This run uses the IHP SG13G2 PDK with a modified .lib file. The gates' delay, capacitance and power values were changed, so the results differ from those of the original IHP SG13G2. The other PDK files (.lef, .gds, wire RC) are unchanged.

--- src/rtl/jk_pkg.sv ---
// Shared JK flip-flop encodings and the excitation helper for JK-based state machines.
package jk_pkg;

  // {j,k} pair applied to one JK cell
  typedef logic [1:0] jk_t;

  localparam jk_t JK_HOLD = 2'b00;
  localparam jk_t JK_RST  = 2'b01;
  localparam jk_t JK_SET  = 2'b10;
  localparam jk_t JK_TGL  = 2'b11;

  // Excitation that moves one cell from cur to nxt using hold/set/reset only.
  // Toggle is deliberately never produced, so the cell lands on nxt even when
  // cur was corrupted.
  function automatic jk_t jk_excite(input logic cur, input logic nxt);
    jk_t r;
    r = JK_HOLD;
    if (!cur && nxt) begin
      r = JK_SET;
    end else if (cur && !nxt) begin
      r = JK_RST;
    end
    return r;
  endfunction

endpackage

--- src/rtl/jk_sync_counter_jkff.sv ---
// FlipFlopJK: single JK flip-flop cell with asynchronous active-low reset.
module FlipFlopJK
  import jk_pkg::*;
(
  input  logic clk,
  input  logic rst_n,
  input  logic j,
  input  logic k,
  output logic q,
  output logic q_bar
);

  logic q_q;

  // Classic JK behaviour: hold, reset, set, toggle
  always_ff @(posedge clk or negedge rst_n) begin
    if (!rst_n) begin
      q_q <= 1'b0;
    end else begin
      case (jk_t'({j, k}))
        JK_HOLD: q_q <= q_q;
        JK_RST:  q_q <= 1'b0;
        JK_SET:  q_q <= 1'b1;
        JK_TGL:  q_q <= ~q_q;
        default: q_q <= q_q;
      endcase
    end
  end

  assign q     = q_q;
  assign q_bar = ~q_q;

endmodule

--- src/rtl/jk_sync_counter.sv ---
// jk_sync_counter: modulo-MOD up/down counter whose state lives in a bank of
// WIDTH JK flip-flops. This level computes the target count, derives per-bit
// J/K excitation from it, and produces carry_out and the registered tc pulse.
module jk_sync_counter
  import jk_pkg::*;
#(
  parameter int MOD   = 10,
  parameter int WIDTH = 4
) (
  input  logic             clk,
  input  logic             rst_n,
  input  logic             clr,
  input  logic             load,
  input  logic [WIDTH-1:0] load_val,
  input  logic             en,
  input  logic             up,
  output logic [WIDTH-1:0] q,
  output logic [WIDTH-1:0] j_vec,
  output logic [WIDTH-1:0] k_vec,
  output logic             carry_out,
  output logic             tc
);

  localparam logic [WIDTH-1:0] MAX = WIDTH'(MOD - 1);

  if (MOD < 2 || (2 ** WIDTH) < MOD) begin : g_bad_params
    $error("jk_sync_counter: MOD must be >= 2 and fit in WIDTH bits");
  end

  logic [WIDTH-1:0] nxt_d;
  logic             tc_q;
  logic [WIDTH-1:0] unused_qbar;

  // Target count: clear > load > count > hold; illegal states recover on count
  always_comb begin
    nxt_d = q;
    if (clr) begin
      nxt_d = '0;
    end else if (load) begin
      nxt_d = (load_val > MAX) ? MAX : load_val;
    end else if (en) begin
      if (up) begin
        nxt_d = (q >= MAX) ? '0 : q + 1'b1;
      end else if (q == '0 || q > MAX) begin
        nxt_d = MAX;
      end else begin
        nxt_d = q - 1'b1;
      end
    end
  end

  // Per-bit excitation steering each JK cell from q to nxt_d
  always_comb begin
    j_vec = '0;
    k_vec = '0;
    for (int unsigned i = 0; i < WIDTH; i++) begin
      {j_vec[i], k_vec[i]} = jk_excite(q[i], nxt_d[i]);
    end
  end

  // Wrap only from a legal terminal count; illegal states never qualify
  always_comb begin
    carry_out = en & ~clr & ~load & (up ? (q == MAX) : (q == '0));
  end

  // tc marks the cycle after a wrap
  always_ff @(posedge clk or negedge rst_n) begin
    if (!rst_n) begin
      tc_q <= 1'b0;
    end else begin
      tc_q <= carry_out;
    end
  end

  assign tc = tc_q;

  for (genvar gi = 0; gi < WIDTH; gi++) begin : g_bank
    FlipFlopJK u_ff (
      .clk   (clk),
      .rst_n (rst_n),
      .j     (j_vec[gi]),
      .k     (k_vec[gi]),
      .q     (q[gi]),
      .q_bar (unused_qbar[gi])
    );
  end

endmodule

--- config.mk ---
export PLATFORM = ihp-sg13g2
export DESIGN_NAME = jk_sync_counter
export DESIGN_NICKNAME = d
export VERILOG_FILES = /design/src/rtl/jk_pkg.sv /design/src/rtl/jk_sync_counter_jkff.sv /design/src/rtl/jk_sync_counter.sv
export SDC_FILE = /design/constraint.sdc
export NUM_CORES = 1
export LEC_CHECK = 0
export BUFFER_PORTS_ARGS = -buffer_cell sg13g2_buf_2
export CAP_MARGIN = 30
export CORE_AREA = 20 20 83 86
export DETAILED_ROUTE_END_ITERATION = 6
export DIE_AREA = 0 0 103 106
export GPL_TIMING_DRIVEN = 0
export LIB_FILES = /design/modified/sg13g2_stdcell_typ_1p20V_25C.lib
export PLACE_DENSITY = 0.54
export SLEW_MARGIN = 20
export SYNTH_ARGS = -nofsm -noshare
export SYNTH_HDL_FRONTEND = slang
export SYNTH_SLANG_ARGS = --single-unit
--- constraint.sdc ---
create_clock -name clk -period 2 [get_ports clk]
set_clock_uncertainty 0.1 [all_clocks]
set_input_delay 0.2 -clock clk [delete_from_list [all_inputs] [get_ports clk]]
set_output_delay 0.2 -clock clk [all_outputs]
set_load 0.01 [all_outputs]
--- ihp-sg13g2_excerpts/config.mk ---
# Excerpt of ihp-sg13g2/config.mk
# The design's config.mk overrides what is set with ?=.
export DONT_USE_CELLS += \
sg13g2_lgcp_1 \
sg13g2_sighold \
sg13g2_slgcp_1 \
sg13g2_dfrbp_2
export MIN_ROUTING_LAYER    ?= Metal2
export MAX_ROUTING_LAYER    ?= Metal5
--- ihp-sg13g2_excerpts/tech.lef ---
# Excerpt of ihp-sg13g2/lef/sg13g2_tech.lef
LAYER Metal1
  TYPE ROUTING ;
  DIRECTION HORIZONTAL ;
  PITCH 0.42 ;
  WIDTH 0.16 ;
END Metal1
LAYER Metal2
  TYPE ROUTING ;
  DIRECTION VERTICAL ;
  PITCH 0.48 ;
  WIDTH 0.20 ;
END Metal2
LAYER Metal3
  TYPE ROUTING ;
  DIRECTION HORIZONTAL ;
  PITCH 0.42 ;
  WIDTH 0.20 ;
END Metal3
LAYER Metal4
  TYPE ROUTING ;
  DIRECTION VERTICAL ;
  PITCH 0.48 ;
  WIDTH 0.20 ;
END Metal4
LAYER Metal5
  TYPE ROUTING ;
  DIRECTION HORIZONTAL ;
  PITCH 0.42 ;
  WIDTH 0.20 ;
END Metal5
# Excerpt of ihp-sg13g2/lef/sg13g2_stdcell.lef
SITE CoreSite
  CLASS CORE ;
  SIZE 0.48 BY 3.78 ;
END CoreSite
--- ihp-sg13g2_excerpts/setRC.tcl ---
# Excerpt of ihp-sg13g2/setRC.tcl
# Resistance in kohm and capacitance in pF, per um of wire. Final timing uses extracted values instead.
set_layer_rc -layer Metal2 -resistance 2.53519E-03 -capacitance 1.69121E-04
set_layer_rc -layer Metal3 -resistance 1.54329E-03 -capacitance 1.82832E-04
set_layer_rc -layer Metal4 -resistance 6.31424E-04 -capacitance 1.66454E-04
set_layer_rc -layer Metal5 -resistance 6.84051E-04 -capacitance 8.57431E-05
set_wire_rc -signal -resistance 2.07259E-03 -capacitance 1.73072E-04
set_wire_rc -clock -resistance 2.48603E-03 -capacitance 1.44812E-04
--- ihp-sg13g2_excerpts/modified/cells.lib ---
/* modified .lib: these are not the original PDK's values */
/* Excerpt of the modified library that the flow read. Cells: for some kinds of gate, the type with
   the most total area after synthesis (run 1). Some cells of the worst setup path after synthesis
   (run 1) are included. Some of that path's arcs have their delay table, with only the index points
   near the path's slews and loads. Where several tables fit an arc's edges, the slowest sets its
   delay; tables that set no delay on this path are left out. The other tables are samples, cut to
   their first index points. Everything else is left out. */
/* /design/modified/sg13g2_stdcell_typ_1p20V_25C.lib (modified) */
library (sg13g2_stdcell_typ_1p20V_25C) {
  delay_model : table_lookup;
  capacitive_load_unit (1,pf);
  leakage_power_unit : "1pW";
  time_unit : "1ns";
  voltage_unit : "1V";
  nom_voltage : 1.2;
  power_lut_template (POWER_7x7ds1) {
    variable_1 : input_transition_time;
    variable_2 : total_output_net_capacitance;
  }
  lu_table_template (TIMING_DELAY_7x7ds1) {
    variable_1 : input_net_transition;
    variable_2 : total_output_net_capacitance;
  }
  power_lut_template (passive_POWER_7x1ds1) {
    variable_1 : input_transition_time;
  }
  cell (sg13g2_a21oi_1) {
    area : 9.072;
    cell_leakage_power : 69.831;
    pin (Y) {
      direction : "output";
      function : "!((A1*A2)+B1)";
      internal_power () {
        related_pin : "B1";
        rise_power (POWER_7x7ds1) {
          index_1 ("0.0186, 0.0966, 0.174");
          index_2 ("0.001, 0.0234");
          values ( \
            "0.00218273, 0.00261823", \
            "0.00212488, 0.00237601", \
            "0.00227476, 0.0023015" \
          );
        }
      }
    }
    pin (A1) {
      direction : "input";
      capacitance : 0.00289336;
    }
    pin (A2) {
      direction : "input";
      capacitance : 0.00292751;
    }
    pin (B1) {
      direction : "input";
      capacitance : 0.00276316;
    }
  }
  cell (sg13g2_a221oi_1) {
    area : 14.5152;
    pin (Y) {
      direction : "output";
      function : "!((A1*A2)+(B1*B2)+C1)";
      timing () {
        related_pin : "B1";
        timing_sense : negative_unate;
        timing_type : combinational;
        when : "(A1 * !A2 * B2 * !C1)";
        cell_fall (TIMING_DELAY_7x7ds1) {
          index_1 ("0.0186, 0.0966");
          index_2 ("0.001, 0.0234");
          values ( \
            "0.035645, 0.109624", \
            "0.0602435, 0.142636" \
          );
        }
      }
    }
    pin (A1) {
      direction : "input";
      capacitance : 0.00284789;
    }
    pin (A2) {
      direction : "input";
      capacitance : 0.00288237;
    }
    pin (B1) {
      direction : "input";
      capacitance : 0.00280755;
    }
    pin (B2) {
      direction : "input";
      capacitance : 0.00289977;
    }
    pin (C1) {
      direction : "input";
      capacitance : 0.00274166;
    }
  }
  cell (sg13g2_and2_1) {
    area : 9.072;
    cell_leakage_power : 72.9333;
    pin (X) {
      direction : "output";
      function : "(A*B)";
      timing () {
        related_pin : "A";
        timing_sense : positive_unate;
        timing_type : combinational;
        cell_rise (TIMING_DELAY_7x7ds1) {
          index_1 ("0.0186, 0.0966, 0.174");
          index_2 ("0.001, 0.0234, 0.039");
          values ( \
            "0.0543639, 0.110767, 0.146604", \
            "0.0807595, 0.137961, 0.173735", \
            "0.098081, 0.15596, 0.191919" \
          );
        }
      }
    }
    pin (A) {
      direction : "input";
      capacitance : 0.00226288;
    }
    pin (B) {
      direction : "input";
      capacitance : 0.00225715;
    }
  }
  cell (sg13g2_buf_1) {
    area : 7.2576;
    cell_leakage_power : 110.317;
    pin (X) {
      direction : "output";
      function : "A";
      timing () {
        related_pin : "A";
        timing_sense : positive_unate;
        timing_type : combinational;
        cell_rise (TIMING_DELAY_7x7ds1) {
          index_1 ("0.0186, 0.0966, 0.174, 0.3294");
          index_2 ("0.001, 0.0234");
          values ( \
            "0.0323056, 0.0749548", \
            "0.0539333, 0.0969982", \
            "0.0674622, 0.111006", \
            "0.0863902, 0.131758" \
          );
        }
      }
    }
    pin (A) {
      direction : "input";
      capacitance : 0.0028066;
    }
  }
  cell (sg13g2_dfrbpq_1) {
    area : 48.9888;
    cell_leakage_power : 464.57;
    pin (Q) {
      direction : "output";
      function : "IQ";
      timing () {
        related_pin : "CLK";
        timing_sense : non_unate;
        timing_type : rising_edge;
        cell_rise (TIMING_DELAY_7x7ds1) {
          index_1 ("0.0186, 0.0966");
          index_2 ("0.0234, 0.039");
          values ( \
            "0.175029, 0.209249", \
            "0.205165, 0.239476" \
          );
        }
      }
    }
    pin (CLK) {
      direction : "input";
      capacitance : 0.00276968;
      internal_power () {
        rise_power (passive_POWER_7x1ds1) {
          index_1 ("0.0186, 0.0966");
          values ( \
            "0.0130352, 0.0125794" \
          );
        }
      }
    }
    pin (D) {
      direction : "input";
      capacitance : 0.00141962;
    }
    pin (RESET_B) {
      direction : "input";
      capacitance : 0.00508666;
    }
    ff (IQ,IQN) {
      clear : "RESET_B'";
      clocked_on : "CLK";
      next_state : "D";
    }
  }
  cell (sg13g2_inv_1) {
    area : 5.4432;
    cell_leakage_power : 33.3917;
    pin (Y) {
      direction : "output";
      function : "!(A)";
      timing () {
        related_pin : "A";
        timing_sense : negative_unate;
        timing_type : combinational;
        cell_rise (TIMING_DELAY_7x7ds1) {
          index_1 ("0.0186, 0.0966");
          index_2 ("0.001, 0.0234");
          values ( \
            "0.0129558, 0.053485", \
            "0.025095, 0.0802488" \
          );
        }
      }
    }
    pin (A) {
      direction : "input";
      capacitance : 0.00289612;
    }
  }
  cell (sg13g2_mux2_1) {
    area : 18.144;
    cell_leakage_power : 177.364;
    pin (X) {
      direction : "output";
      function : "(!S*A0)+(S*A1)";
      timing () {
        related_pin : "A0";
        timing_sense : positive_unate;
        timing_type : combinational;
        cell_rise (TIMING_DELAY_7x7ds1) {
          index_1 ("0.0186, 0.0966");
          index_2 ("0.001, 0.0234, 0.039");
          values ( \
            "0.074652, 0.141382, 0.183326", \
            "0.108209, 0.175254, 0.217289" \
          );
        }
      }
    }
    pin (A0) {
      direction : "input";
      capacitance : 0.00325324;
    }
    pin (A1) {
      direction : "input";
      capacitance : 0.00337499;
    }
    pin (S) {
      direction : "input";
      capacitance : 0.00590886;
    }
  }
  cell (sg13g2_nand2b_1) {
    area : 9.072;
    cell_leakage_power : 61.7366;
    pin (Y) {
      direction : "output";
      function : "!(!A_N*B)";
    }
    pin (A_N) {
      direction : "input";
      capacitance : 0.00213007;
    }
    pin (B) {
      direction : "input";
      capacitance : 0.0028741;
    }
  }
  cell (sg13g2_nand3_1) {
    area : 9.072;
    pin (Y) {
      direction : "output";
      function : "!(A*B*C)";
      timing () {
        related_pin : "B";
        timing_sense : negative_unate;
        timing_type : combinational;
        cell_fall (TIMING_DELAY_7x7ds1) {
          index_1 ("0.0966, 0.174");
          index_2 ("0.001, 0.0234, 0.039");
          values ( \
            "0.0793009, 0.223065, 0.316535", \
            "0.0964369, 0.254611, 0.349713" \
          );
        }
      }
    }
    pin (A) {
      direction : "input";
      capacitance : 0.00273578;
    }
    pin (B) {
      direction : "input";
      capacitance : 0.00285902;
    }
    pin (C) {
      direction : "input";
      capacitance : 0.00283021;
    }
  }
  cell (sg13g2_nor2_1) {
    area : 7.2576;
    cell_leakage_power : 74.6312;
    pin (Y) {
      direction : "output";
      function : "!(A+B)";
    }
    pin (A) {
      direction : "input";
      capacitance : 0.00346638;
    }
    pin (B) {
      direction : "input";
      capacitance : 0.00332773;
    }
  }
  cell (sg13g2_nor4_1) {
    area : 10.8864;
    pin (Y) {
      direction : "output";
      function : "!(A+B+C+D)";
      timing () {
        related_pin : "C";
        timing_sense : negative_unate;
        timing_type : combinational;
        cell_rise (TIMING_DELAY_7x7ds1) {
          index_1 ("0.0186, 0.0966");
          index_2 ("0.001, 0.0234, 0.039");
          values ( \
            "0.105442, 0.393712, 0.591689", \
            "0.131291, 0.421618, 0.620281" \
          );
        }
      }
    }
    pin (A) {
      direction : "input";
      capacitance : 0.00340489;
    }
    pin (B) {
      direction : "input";
      capacitance : 0.00342342;
    }
    pin (C) {
      direction : "input";
      capacitance : 0.00338846;
    }
    pin (D) {
      direction : "input";
      capacitance : 0.00322915;
    }
  }
  cell (sg13g2_o21ai_1) {
    area : 9.072;
    cell_leakage_power : 116.509;
    pin (Y) {
      direction : "output";
      function : "!((A1+A2)*B1)";
      timing () {
        related_pin : "A2";
        timing_sense : negative_unate;
        timing_type : combinational;
        cell_rise (TIMING_DELAY_7x7ds1) {
          index_1 ("0.0186, 0.0966, 0.174");
          index_2 ("0.001, 0.0234");
          values ( \
            "0.0561444, 0.207709", \
            "0.0843815, 0.241912", \
            "0.1042, 0.275323" \
          );
        }
      }
      internal_power () {
        related_pin : "B1";
        rise_power (POWER_7x7ds1) {
          index_1 ("0.0186, 0.0966");
          index_2 ("0.001, 0.0234, 0.039");
          values ( \
            "0.00144996, 0.00188966, 0.00188313", \
            "0.00131865, 0.00168758, 0.00172094" \
          );
        }
      }
    }
    pin (A1) {
      direction : "input";
      capacitance : 0.00354013;
    }
    pin (A2) {
      direction : "input";
      capacitance : 0.00350763;
    }
    pin (B1) {
      direction : "input";
      capacitance : 0.00337011;
    }
  }
  cell (sg13g2_or2_1) {
    area : 9.072;
    cell_leakage_power : 94.2139;
    pin (X) {
      direction : "output";
      function : "(A+B)";
      timing () {
        related_pin : "A";
        timing_sense : positive_unate;
        timing_type : combinational;
        cell_rise (TIMING_DELAY_7x7ds1) {
          index_1 ("0.0186, 0.0966");
          index_2 ("0.001, 0.0234, 0.039");
          values ( \
            "0.0552394, 0.119894, 0.162459", \
            "0.0916598, 0.156827, 0.199444" \
          );
        }
      }
    }
    pin (A) {
      direction : "input";
      capacitance : 0.00214781;
    }
    pin (B) {
      direction : "input";
      capacitance : 0.00199849;
    }
  }
  cell (sg13g2_xnor2_1) {
    area : 14.5152;
    cell_leakage_power : 124.651;
    pin (Y) {
      direction : "output";
      function : "!(A^B)";
      timing () {
        related_pin : "A";
        timing_sense : non_unate;
        timing_type : combinational;
        cell_rise (TIMING_DELAY_7x7ds1) {
          index_1 ("0.0186, 0.0966");
          index_2 ("0.001, 0.0234");
          values ( \
            "0.0478686, 0.164045", \
            "0.0721053, 0.192353" \
          );
        }
      }
    }
    pin (A) {
      direction : "input";
      capacitance : 0.00590288;
    }
    pin (B) {
      direction : "input";
      capacitance : 0.00534273;
    }
  }
}
# results with the modified .lib
### Yosys cells after proc, flatten, opt, wreduce, memory -nomap -nowiden

Cells that the tools add are included.

| word-level totals | value |
|---|---|
| output and inout port bits | 14 |
| bits of input ports | 10 |
| flip-flop bits (word level) | 5 |

| operators by class | value |
|---|---|
| order comparisons | 3 |
| add/sub/neg operators | 2 |
| multiplexer cells | 20 |
| reduce and logical (&&, ||, !) cells | 22 |
| bitwise operators | 9 |
| equal/unequal tests | 13 |

Operators with widths:

| operator | count |
|---|---|
| 4-bit two-way mux | 7 |
| 2-bit == test (second input constant) | 8 |
| 1-bit case mux with 3 select lines | 4 |
| 2-bit by 1-bit == test with 1-bit output (second input constant) | 4 |
| 4-bit greater-than comparator (second input constant) | 2 |
| 1-bit logical AND | 8 |
| 1-bit zero test | 8 |
| 2-bit zero test | 4 |
| 2-bit two-way mux | 4 |
| 1-bit inverter | 6 |
| 1-bit two-way mux | 5 |
| 4-bit by 1-bit adder with 4-bit output (second input constant) | 1 |
| 4-bit == test (second input constant) | 1 |
| 4-bit >= comparator (second input constant) | 1 |
| 4-bit zero test | 1 |
| 4-bit by 1-bit subtractor with 4-bit output (second input constant) | 1 |
| 1-bit AND | 3 |
| 1-bit logical OR | 1 |

### Logic depth before layout (Yosys ltp)

Gate-level depths: netlist (run 1).

| logic depth | value |
|---|---|
| depth after elaboration | 13 |
| depth in mapped cells | 6 |

### Modules after synthesis

A second synthesis (run 1) with hierarchy kept.

| second synthesis, totals | value |
|---|---|
| cells, all modules | 89 |
| area, all modules | 1068.6 sq um |

By module, submodules not included:

| module | times used | sequential area each (sq um) | cells an instance | area an instance (sq um) |
|---|---|---|---|---|
| jk_sync_counter | 1 | 49.0 | 73 | 749.3 |
| FlipFlopJK | 4 | 49.0 | 4 | 79.8 |

### Worst setup path before layout (run 1)

No wires, ideal clock.

| timing path | value |
|---|---|
| kind | register to output |
| from | register g_bank[2].u_ff.q_q |
| to | output j_vec[3] |
| data arrival time | 0.692 ns |
| setup slack | 1.008 ns |
| stages on the path, launching flop included | 6 |
| data required time | 1.700 ns |
| path through | dfrbpq_1 nand3_1 o21ai_1 a221oi_1 nor4_1 buf_1 |

| on the way | value |
|---|---|
| word-level cells in the longest chain between the ends | 9 |

RTL lines:

| item | line | RTL |
|---|---|---|
| from (decl) | jk_sync_counter_jkff.sv:13 | `logic q_q;` |
| from (signal assigned) | jk_sync_counter_jkff.sv:21 | `JK_HOLD: q_q <= q_q;` |
| from (signal assigned) | jk_sync_counter_jkff.sv:24 | `JK_TGL: q_q <= ~q_q;` |
| from (signal assigned) | jk_sync_counter_jkff.sv:25 | `default: q_q <= q_q;` |
| 4-bit greater-than comparator / 4-bit zero test (equally long branches) | jk_sync_counter.sv:44 | `end else if (q == '0 \|\| q > MAX) begin` |
| 1-bit logical OR | jk_sync_counter.sv:44 |  |
| 4-bit two-way mux | jk_sync_counter.sv:44 |  |
| 4-bit two-way mux (*) | jk_sync_counter.sv:42 | `if (up) begin` |
| 4-bit two-way mux (*) | jk_sync_counter.sv:41 | `end else if (en) begin` |
| 4-bit two-way mux (*) | jk_sync_counter.sv:39 | `end else if (load) begin` |
| 4-bit two-way mux (*) | jk_sync_counter.sv:37 | `if (clr) begin` |
| 1-bit logical AND (*) | jk_pkg.sv:18 | `if (!cur && nxt) begin` |
| 2-bit two-way mux (*) | jk_pkg.sv:18 |  |
| to (decl) | jk_sync_counter.sv:18 | `output logic [WIDTH-1:0] j_vec,` |

Mark *: on every way between the ends. The rest lies on a longest branch, timed or not.

### Worst setup path in the final report (run 1)

| timing path | value |
|---|---|
| from | register g_bank[1].u_ff.q_q |
| to | output j_vec[3] |

| on the way | value |
|---|---|
| word-level cells in the longest chain between the ends | 9 |

RTL lines:

| item | line |
|---|---|
| from (decl) | jk_sync_counter_jkff.sv:13 |
| from (signal assigned) | jk_sync_counter_jkff.sv:21 |
| from (signal assigned) | jk_sync_counter_jkff.sv:24 |
| from (signal assigned) | jk_sync_counter_jkff.sv:25 |
| 4-bit greater-than comparator / 4-bit zero test (equally long branches) | jk_sync_counter.sv:44 |
| 1-bit logical OR | jk_sync_counter.sv:44 |
| 4-bit two-way mux | jk_sync_counter.sv:44 |
| 4-bit two-way mux (*) | jk_sync_counter.sv:42 |
| 4-bit two-way mux (*) | jk_sync_counter.sv:41 |
| 4-bit two-way mux (*) | jk_sync_counter.sv:39 |
| 4-bit two-way mux (*) | jk_sync_counter.sv:37 |
| 1-bit logical AND (*) | jk_pkg.sv:18 |
| 2-bit two-way mux (*) | jk_pkg.sv:18 |

Marks and branches as above.

### The excerpt's cells in the synthesized netlist (run 1)

Cells by type:

| library cell | count | total area (sq um) |
|---|---|---|
| dfrbpq_1 | 5 | 244.9 |
| o21ai_1 | 17 | 154.2 |
| a21oi_1 | 16 | 145.2 |
| buf_1 | 13 | 94.3 |
| nand2b_1 | 6 | 54.4 |
| nor2_1 | 7 | 50.8 |
| nand3_1 | 5 | 45.4 |
| a221oi_1 | 2 | 29.0 |
| inv_1 | 5 | 27.2 |
| or2_1 | 3 | 27.2 |
| and2_1 | 2 | 18.1 |
| mux2_1 | 1 | 18.1 |
| xnor2_1 | 1 | 14.5 |
| nor4_1 | 1 | 10.9 |
| types not in the excerpt (11) | 22 | 235.9 |
| all cells | 106 | 1170.3 |

### Worst setup path after synthesis (run 1), arc by arc

No wires, ideal clock.

| start of the path | value |
|---|---|
| kind | register to output |
| clock arrival at the launching flip-flop | 0.0000 ns |

Arc by arc:

| library cell | pins | edges | slew at the input (ns) | fanout | output load (pF) | arc delay (ns) | output arrival (ns) |
|---|---|---|---|---|---|---|---|
| dfrbpq_1 | CLK -> Q | rise -> rise | 0.0000 | 11 | 0.0372 | 0.1981 | 0.1981 |
| nand3_1 | B -> Y | rise -> fall | 0.1251 | 2 | 0.0066 | 0.1230 | 0.3211 |
| o21ai_1 | A2 -> Y | fall -> rise | 0.0894 | 1 | 0.0028 | 0.0944 | 0.4155 |
| a221oi_1 | B1 -> Y | rise -> fall | 0.0716 | 1 | 0.0034 | 0.0608 | 0.4763 |
| nor4_1 | C -> Y | fall -> rise | 0.0514 | 1 | 0.0028 | 0.1401 | 0.6163 |
| buf_1 | A -> X | rise -> rise | 0.1221 | 1 | 0.0100 | 0.0758 | 0.6921 |

| at the end point | value |
|---|---|
| data arrival time | 0.6921 ns |
| data required time | 1.7000 ns |
| setup slack | 1.0079 ns |

# results with the modified .lib
==> impl_metrics.ini, run 1 <==
[power_and_ir_drop]
p_switching_uw = 91.5
cellLeakagePower_nw = 111
p_int_uw = 252
seqPwrFrac_pct = 51.1
pwr-share-comb_pct = 31.9
power_density_nw_per_um2 = 235
switching_share_pct = 26.7
pwr-share-clk_pct = 17.1
ir_drop_mv = 0.472
total_power_uw = 344

[clock_tree]
clkTransAtPathRegs_ns = 0.02
cts_buffers = 3
cts-root-buf = buf_2
hold_buffers = 0
clock_latency_ns = 0.09
cts_setup_buffers = 0
cts_tree = done
cts.sinks = 5
cts-resized-gates = 0
cts-htree-levels = 1
clockBufferDepth = 2

[timing]
rsz0062_at_grt = false
tns_ns = 0
tightestPinTransition_ns = 0.197
final-hold-violation-count = 0
drv_fanout = 0
relSlewSlack_pct = 92.2
period_minus_slack_ns = 1.30
fin_crit_sh_pct = 65.1
setup_viol = 0
slew_violations = 0
max_clock_freq_mhz = 768

[cells_and_area]
fill_cells = 265
num_antenna_cells = 0
drive_gt1_share_pct = 22.1
syn_to_final_growth_pct = 25.0
fin_nets = 151
multiInputGateArea_um2 = 771
final_common_cell = buf_2
most-common-layout-cells = 28 x buf_2, 20 x buf_1, 17 x o21ai_1
final_cells = 140
regArea_um2 = 245
post-route-util_pct = 38.8
design_area_um2 = 1460

[floorplanning]
num_rows = 16
well_tap_count = 0
dieHeight_um = 106
fp.coreArea_um2 = 3770
die_area_um2 = 10900
fp.dieW_um = 103
ios = 24
initial_utilization_pct = 31.0

[global_routing]
antenna_found_initial = 0
grt_max_degree = 9
grt_pass1_wl_um = 4760
grt_pass1_vias = 776
grt_overflow = 0
grtUsageTotal_pct = 3.94

[placement]
place_hpwl_um = 2490
dp.cells = 136
place_area_um2 = 1430
place_congestion = 0.537
numPortBuffers = 23

[setup_path]
worstPathRequired_ns = 1.70
r2r_cells = 6
cp.arrival_ns = 1.00
criticalPathCategory = reg2out
crit_path_end_kind = output port
cp-start-kind = flop
path_max_fanout = 8
rrSetupSlack_ns = 1.01
r2r-end = g_bank[0].u_ff.q
r2r-start = g_bank[1].u_ff.q

[logic_synthesis]
syn-instance-count = 106
syn-num-nets = 116
synth-seq-area-share_pct = 20.9
yosysTopAreaCellShare_pct = 20.9
yosys_warnings = 1
ys_seq_elements = 5
synth.distinct_cells = 25
synth_top_cell_by_area = dfrbpq_1
avgSynthCellArea_um2 = 11.0
synth_area_um2 = 1170
synth_area_leaders = dfrbpq_1 21%, o21ai_1 13%, a21oi_1 12%, buf_1 8.1%, nand2b_1 4.7%

[drt]
wl_um = 3000
vias = 782
post_drt_wl_per_cell_um = 21.5
final_antenna_net_count = 0
drt_iter0_markers = 53
via_per_inst = 5.59
drc = 0
dr.pass1.iters = 4

[run]
max-cap-violations = 0

[outcome]
outcome = finished, final reports clean

[worst_hold_path]
min_path_type = in2async
metal layers:
| metal | track usage, % | routed length, um | vias to the layer above |
|---|---|---|---|
| Metal4 | 0 | 44 | 0 |
| Metal5 | 0 | 0 | - |
| Metal3 | 5.96 | 1370 | 10 |
| Metal1 | - | - | 430 |
| Metal2 | 10.5 | 1590 | 342 |
worst max path at each step:
stage	startpoint	to	slack (ns)	cells after the start
after floorplan	g_bank[2].u_ff.q	j_vec[3]	1.01	5
after global placement	g_bank[2].u_ff.q	j_vec[3]	0.84	6
after detailed placement	load	j_vec[2]	0.79	8
after CTS	g_bank[1].u_ff.q	j_vec[3]	0.69	8
after global routing	g_bank[2].u_ff.q	j_vec[3]	0.56	7
final	g_bank[1].u_ff.q	j_vec[3]	0.70	8
synth_stat cells, drive strengths merged:
master  number
nand3        5
nand2        6
a21oi       16
buf         16
or2          3
or4          1
dfrbpq       5
nor4         1
nor2         7
nor3         1
and2         2
mux2         1
a221oi       2
or3          1
and3         1
o21ai       17
nand3b       2
nor2b        4
xnor2        1
inv          5
nand2b       6
a21o         3
state kept, by name, summed over array words and instances (netlist names):
register,cells
g_bank.u_ff.q,4
tc,1
power groups by stage:
stage	Clock, mW	Sequential [mW]	Combinational (mW)
4_1_cts	0.0590	0.176	0.110
2_1_floorplan	0	0.176	0.0660
3_3_place_gp	0	0.178	0.102
3_5_place_dp	0	0.177	0.110
6_report	0.0586	0.175	0.109
5_1_grt	0.0648	0.177	0.122
stage by stage:
step                setup WS (ns)  hold WS [ns]
floorplan                    1.01         0.177
global placement            0.845         0.250
detailed placement          0.786         0.233
CTS                         0.695         0.156
global route                0.564         0.150
finish                      0.698         0.154
final cells by class:
type | instances | share of cell area (%)
Timing Repair Buffer | 30 | 17.7
Multi-Input combinational cell | 80 | 52.7
Clock buffer | 3 | 1.86
Clock inverter | 1 | 0.372
Inverter | 5 | 1.86
Sequential cell | 5 | 16.7
Buffer | 16 | 8.68
logic make-up (layout without fill, tap and decap cells):
group                     count (synthesis)  in the layout  synth area share (%)
and+or+nand+nor                          40             40                  31.8
AOI/OAI and AO/OA                        38             38                  31.3
buffers and inverters                    21             55                  13.2
DFF                                       5              5                  20.9
xor gates and xnor gates                  1              1                  1.24
muxes                                     1              1                  1.55
critical path, cell delays in order (launching register included):
cell      delay (ns)
dfrbpq_1        0.20
buf_4           0.09
buf_1           0.10
o21ai_1         0.13
a21oi_1         0.08
a221oi_1        0.04
nor4_1          0.17
buf_1           0.07
buf_2           0.05
Note: power is estimated with default switching activity, not from simulation.
==> run 2: changes to the inputs <==
--- a/config.mk
+++ b/config.mk
@@ -12,7 +12,7 @@
 export DIE_AREA = 0 0 103 106
 export GPL_TIMING_DRIVEN = 0
 export LIB_FILES = /design/modified/sg13g2_stdcell_typ_1p20V_25C.lib
-export PLACE_DENSITY = 0.54
+export PLACE_DENSITY = 0.56
 export SLEW_MARGIN = 20
 export SYNTH_ARGS = -nofsm -noshare
 export SYNTH_HDL_FRONTEND = slang
==> constraint.sdc (replaced) <==
create_clock -name clk -period 1.1 [get_ports clk]
set_clock_uncertainty 0.1 [all_clocks]
set_input_delay 0.11 -clock clk [delete_from_list [all_inputs] [get_ports clk]]
set_output_delay 0.11 -clock clk [all_outputs]
set_load 0.01 [all_outputs]
# results with the modified .lib
==> impl_metrics.ini, run 2 (synthesized netlist as in run 1, its figures left out) <==
[floorplanning]
initial_utilization_pct = 31.0
die_area_um2 = 10900
well_tap_count = 0
num_rows = 16
fp.coreArea_um2 = 3770
dieHeight_um = 106
ios = 24
fp.dieW_um = 103

[global_routing]
grt_max_degree = 9
metal4_usage_pct = 0
metal3_usage_pct = 6.55
grt_pass1_vias = 823
grt_pass1_wl_um = 4830
metal2_usage_pct = 9.47
grtUsageTotal_pct = 3.90
gr-max-usage-layer = Metal2
antenna_found_initial = 0
grt_overflow = 0

[outcome]
outcome = finished, final reports clean

[placement]
place_congestion = 0.529
numPortBuffers = 23
place_area_um2 = 1430
place_hpwl_um = 2370
dp.cells = 136
pre_cts_ws_ns = 0.0339

[worst_hold_path]
min_path_type = in2async

[drt]
via_per_inst = 5.46
drc = 0
drt_iter0_markers = 62
dr.pass1.iters = 4
final_antenna_net_count = 0
wl_um = 3050
vias = 836
post_drt_wl_per_cell_um = 19.9

[setup_path]
critical-path-top-delay-family = buffers and inverters
crit_path_end_kind = output port
cp.arrival_ns = 0.87
rrSetupSlack_ns = 0.18
cp_slowest_stage_delay_ns = 0.16
critPathSlowestCell = dfrbpq_2
r2r-start = g_bank[1].u_ff.q
criticalPathCategory = reg2out
critPathBufInv = 5
path_max_fanout = 8
r2r-end = g_bank[0].u_ff.q
worstPathRequired_ns = 0.89
cp-start-kind = flop
r2r_cells = 8
cp_cell_sequence = buf_4 > buf_4 > o21ai_1 > buf_2 > nor2_2 > o21ai_1 > and2_1 > buf_1 > buf_2

[timing]
period_minus_slack_ns = 1.08
drv_fanout = 0
setup_slack_ns = 0.0172
rsz0062_at_grt = true
fin_crit_sh_pct = 98.4
setup_viol = 0
slew_violations = 0
max_clock_freq_mhz = 924
final-hold-violation-count = 0
tightestPinTransition_ns = 0.187
relSlewSlack_pct = 92.6

[clock_tree]
clkTransAtPathRegs_ns = 0.02
cts-root-buf = buf_2
cts_buffers = 3
cts.sinks = 5
clockBufferDepth = 2
cts_tree = done
cts-htree-levels = 1
hold_buffers = 0
clock_latency_ns = 0.09

[cells_and_area]
largest_reg_flops = 4
final_common_cell = buf_2
syn_to_final_growth_pct = 38.9
fin_nets = 164
most-common-layout-cells = 32 x buf_2, 26 x buf_1, 17 x o21ai_1
drive_gt1_share_pct = 30.1
num_antenna_cells = 0
final_cells = 153
design_area_um2 = 1630

[power_and_ir_drop]
cellLeakagePower_nw = 106
ir_drop_mv = 1.36
power_density_nw_per_um2 = 406

[run]
max-cap-violations = 0
## run 2: cell types whose count changed in the layout (fill, tap and decap cells not counted), moves of 2 or more
cell	before	now
buf_1	20	26
buf_2	28	32
dfrbpq_1	5	1
dfrbpq_2	0	4
buf_4	1	3
nor2_1	7	5
nor2_2	0	2
## run 2: layout make-up
| type | instances | area, um2 |
|---|---|---|
| buffer | 15 | 120 |
| clock buffer | 3 | 27.2 |
| clock inverter | 1 | 5.44 |
| fill | 263 | 2150 |
| inverter | 5 | 27.2 |
| multi-input combinational | 80 | 795 |
| sequential | 5 | 252 |
| timing repair buffer | 44 | 399 |
## run 2: metal layers
metal / wire length [um] / share of wire (%)
Metal3: 1420 / 47
Metal5: 0 / 0
Metal4: 42 / 1.4
Metal2: 1580 / 52
## run 2: repair_timing
item,CTS,global route
pin swaps,2,14
endpoints found under the setup margin,5,7
setup buffers,4,10
cloned,0,0
resized for setup,3,14
## run 2: worst max-delay path by stage
stage	slack, ns	depth (start not counted)	endpoint	start
6_report	0.02	9	k_vec[0]	g_bank[1].u_ff.q
5_1_grt	-0.04	6	j_vec[3]	g_bank[1].u_ff.q
4_1_cts	0.008	9	k_vec[0]	g_bank[1].u_ff.q
3_5_place_dp	0.03	8	j_vec[3]	g_bank[1].u_ff.q
3_3_place_gp	0.04	6	j_vec[3]	g_bank[2].u_ff.q
2_1_floorplan	0.20	5	j_vec[3]	g_bank[2].u_ff.q
## run 2: where the power goes
| group | switching (mW) | internal (mW) |
|---|---|---|
| clock network | 0.0456 | 0.0589 |
| registers | 0.00968 | 0.312 |
| logic | 0.120 | 0.114 |
## run 2: through the flow
| stage | setup TNS [ns] | hold WS (ns) | utilization, % | power (mW) |
|---|---|---|---|---|
| finish | 0 | 0.0678 | 43.1 | 0.660 |
| global route | -0.119 | 0.0631 | 43.1 | 0.700 |
| CTS | 0 | 0.0675 | 39.7 | 0.633 |
| detailed placement | 0 | 0.160 | 37.9 | 0.519 |
| global placement | 0 | 0.160 | 36.5 | 0.509 |
| floorplan | 0 | 0.0866 | - | 0.439 |
==> run 3: changes to the inputs <==
--- a/config.mk
+++ b/config.mk
@@ -12,7 +12,7 @@
 export DIE_AREA = 0 0 103 106
 export GPL_TIMING_DRIVEN = 0
 export LIB_FILES = /design/modified/sg13g2_stdcell_typ_1p20V_25C.lib
-export PLACE_DENSITY = 0.56
+export PLACE_DENSITY = 0.54
 export SLEW_MARGIN = 20
 export SYNTH_ARGS = -nofsm -noshare
 export SYNTH_HDL_FRONTEND = slang
==> constraint.sdc (replaced) <==
create_clock -name clk -period 1.19 [get_ports clk]
set_clock_uncertainty 0.1 [all_clocks]
set_input_delay 0.119 -clock clk [delete_from_list [all_inputs] [get_ports clk]]
set_output_delay 0.119 -clock clk [all_outputs]
set_load 0.01 [all_outputs]
# results with the modified .lib
==> impl_metrics.ini, run 3 (synthesized netlist as in run 1, its figures left out) <==
[timing]
setup_slack_ns = 0.0589
max_clock_freq_mhz = 884
final-hold-violation-count = 0
fin_hold_ws_ns = 0.0734
period_minus_slack_ns = 1.13
slew_violations = 0
fin_crit_sh_pct = 95.1
drv_fanout = 0
tightestPinTransition_ns = 0.196
relSlewSlack_pct = 92.2
setup_viol = 0

[cells_and_area]
most-common-layout-cells = 30 x buf_2, 22 x buf_1, 17 x o21ai_1
num_antenna_cells = 0
final_common_cell = buf_2
drive_gt1_share_pct = 26.7
final_cells = 146
post-route-util_pct = 41.1
fill_cells = 270
design_area_um2 = 1550
fin_nets = 157
syn_to_final_growth_pct = 32.4
largest_reg_flops = 4
multiInputGateArea_um2 = 782
regArea_um2 = 250

[placement]
place_area_um2 = 1430
numPortBuffers = 23
dp.cells = 136
pre_cts_ws_ns = 0.0761
place_congestion = 0.537
place_hpwl_um = 2490

[setup_path]
cp-start-kind = flop
path_max_fanout = 8
r2r-start = g_bank[1].u_ff.q
r2r_cells = 7
r2r-end = g_bank[0].u_ff.q
crit_path_end_kind = output port
cp.arrival_ns = 0.91
rrSetupSlack_ns = 0.25
worstPathRequired_ns = 0.97
setup.worst_path.start = g_bank[1].u_ff.q
criticalPathCategory = reg2out

[drt]
wl_um = 3120
via_per_inst = 5.58
drt-metal2-wl_um = 1680
drt_iter0_markers = 26
dr.pass1.iters = 4
vias = 815
top_layer_used = Metal4
post_drt_wl_per_cell_um = 21.4
metal4WireLength_um = 60
drc = 0
metal3_length_um = 1380
final_antenna_net_count = 0

[global_routing]
grt_overflow = 0
grt_pass1_wl_um = 4760
grtUsageTotal_pct = 3.94
grt_pass1_vias = 776
grt_max_degree = 9
antenna_found_initial = 0

[floorplanning]
num_rows = 16
dieHeight_um = 106
fp.coreArea_um2 = 3770
fp.dieW_um = 103
well_tap_count = 0
initial_utilization_pct = 31.0
ios = 24
die_area_um2 = 10900

[run]
max-cap-violations = 0

[clock_tree]
clockBufferDepth = 2
cts_tree = done
clkTransAtPathRegs_ns = 0.02
cts_buffers = 3
cts-htree-levels = 1
cts-root-buf = buf_2
hold_buffers = 0
clock_latency_ns = 0.09
cts.sinks = 5

[power_and_ir_drop]
ir_drop_mv = 0.554
cellLeakagePower_nw = 107
power_density_nw_per_um2 = 386

[outcome]
outcome = finished, final reports clean

[worst_hold_path]
min_path_type = in2async
## run 3: cell count changes in the layout (fill, tap and decap cells not counted), sizes merged
cell,before,now
buf,62,55
## run 3: repair_timing
item                       CTS  global route
resized for setup            1             8
pin swaps                    1             5
gates cloned                 0             0
setup endpoints to repair    1             4
setup buffers                1             5
## run 3: how the worst max path moves through the flow
stage	endpoint	slack [ns]	cells after the start
3_5_place_dp	j_vec[3]	0.08	8
2_1_floorplan	j_vec[3]	0.28	5
4_1_cts	j_vec[3]	0.01	8
6_report	j_vec[3]	0.06	8
3_3_place_gp	j_vec[3]	0.12	6
5_1_grt	j_vec[3]	-0.01	7
## run 3: cell type report
class	count	area share [%]
multi-input combinational	80	50.5
buffer	16	8.20
clock buffer	3	1.76
timing repair buffer	36	21.3
clock inverter	1	0.351
inverter	5	1.76
sequential	5	16.2
## run 3: where the power goes
part | total [mW] | switching [mW] | internal [mW]
registers | 0.298 | 0.0105 | 0.287
clock network | 0.0985 | 0.0440 | 0.0544
logic | 0.202 | 0.106 | 0.0961
total | 0.598 | 0.160 | 0.438
## run 3: layer usage
layer	vias to the layer above	global-route usage, %
Metal4	0	0
Metal1	442	-
Metal3	16	5.96
Metal5	-	0
Metal2	357	10.5
## run 3: worst max-delay path, stage by stage, from the launching register on
cell,delay [ns]
dfrbpq_2,0.17
buf_4,0.07
buf_1,0.10
o21ai_1,0.09
a21oi_1,0.07
a221oi_1,0.04
nor4_2,0.16
buf_1,0.06
buf_2,0.05
## run 3: through the flow
step / setup TNS, ns / power [mW]
2_1_floorplan: 0 / 0.406
3_3_place_gp: 0 / 0.472
3_5_place_dp: 0 / 0.482
4_1_cts: 0 / 0.581
5_1_grt: -0.0122 / 0.632
6_report: 0 / 0.598
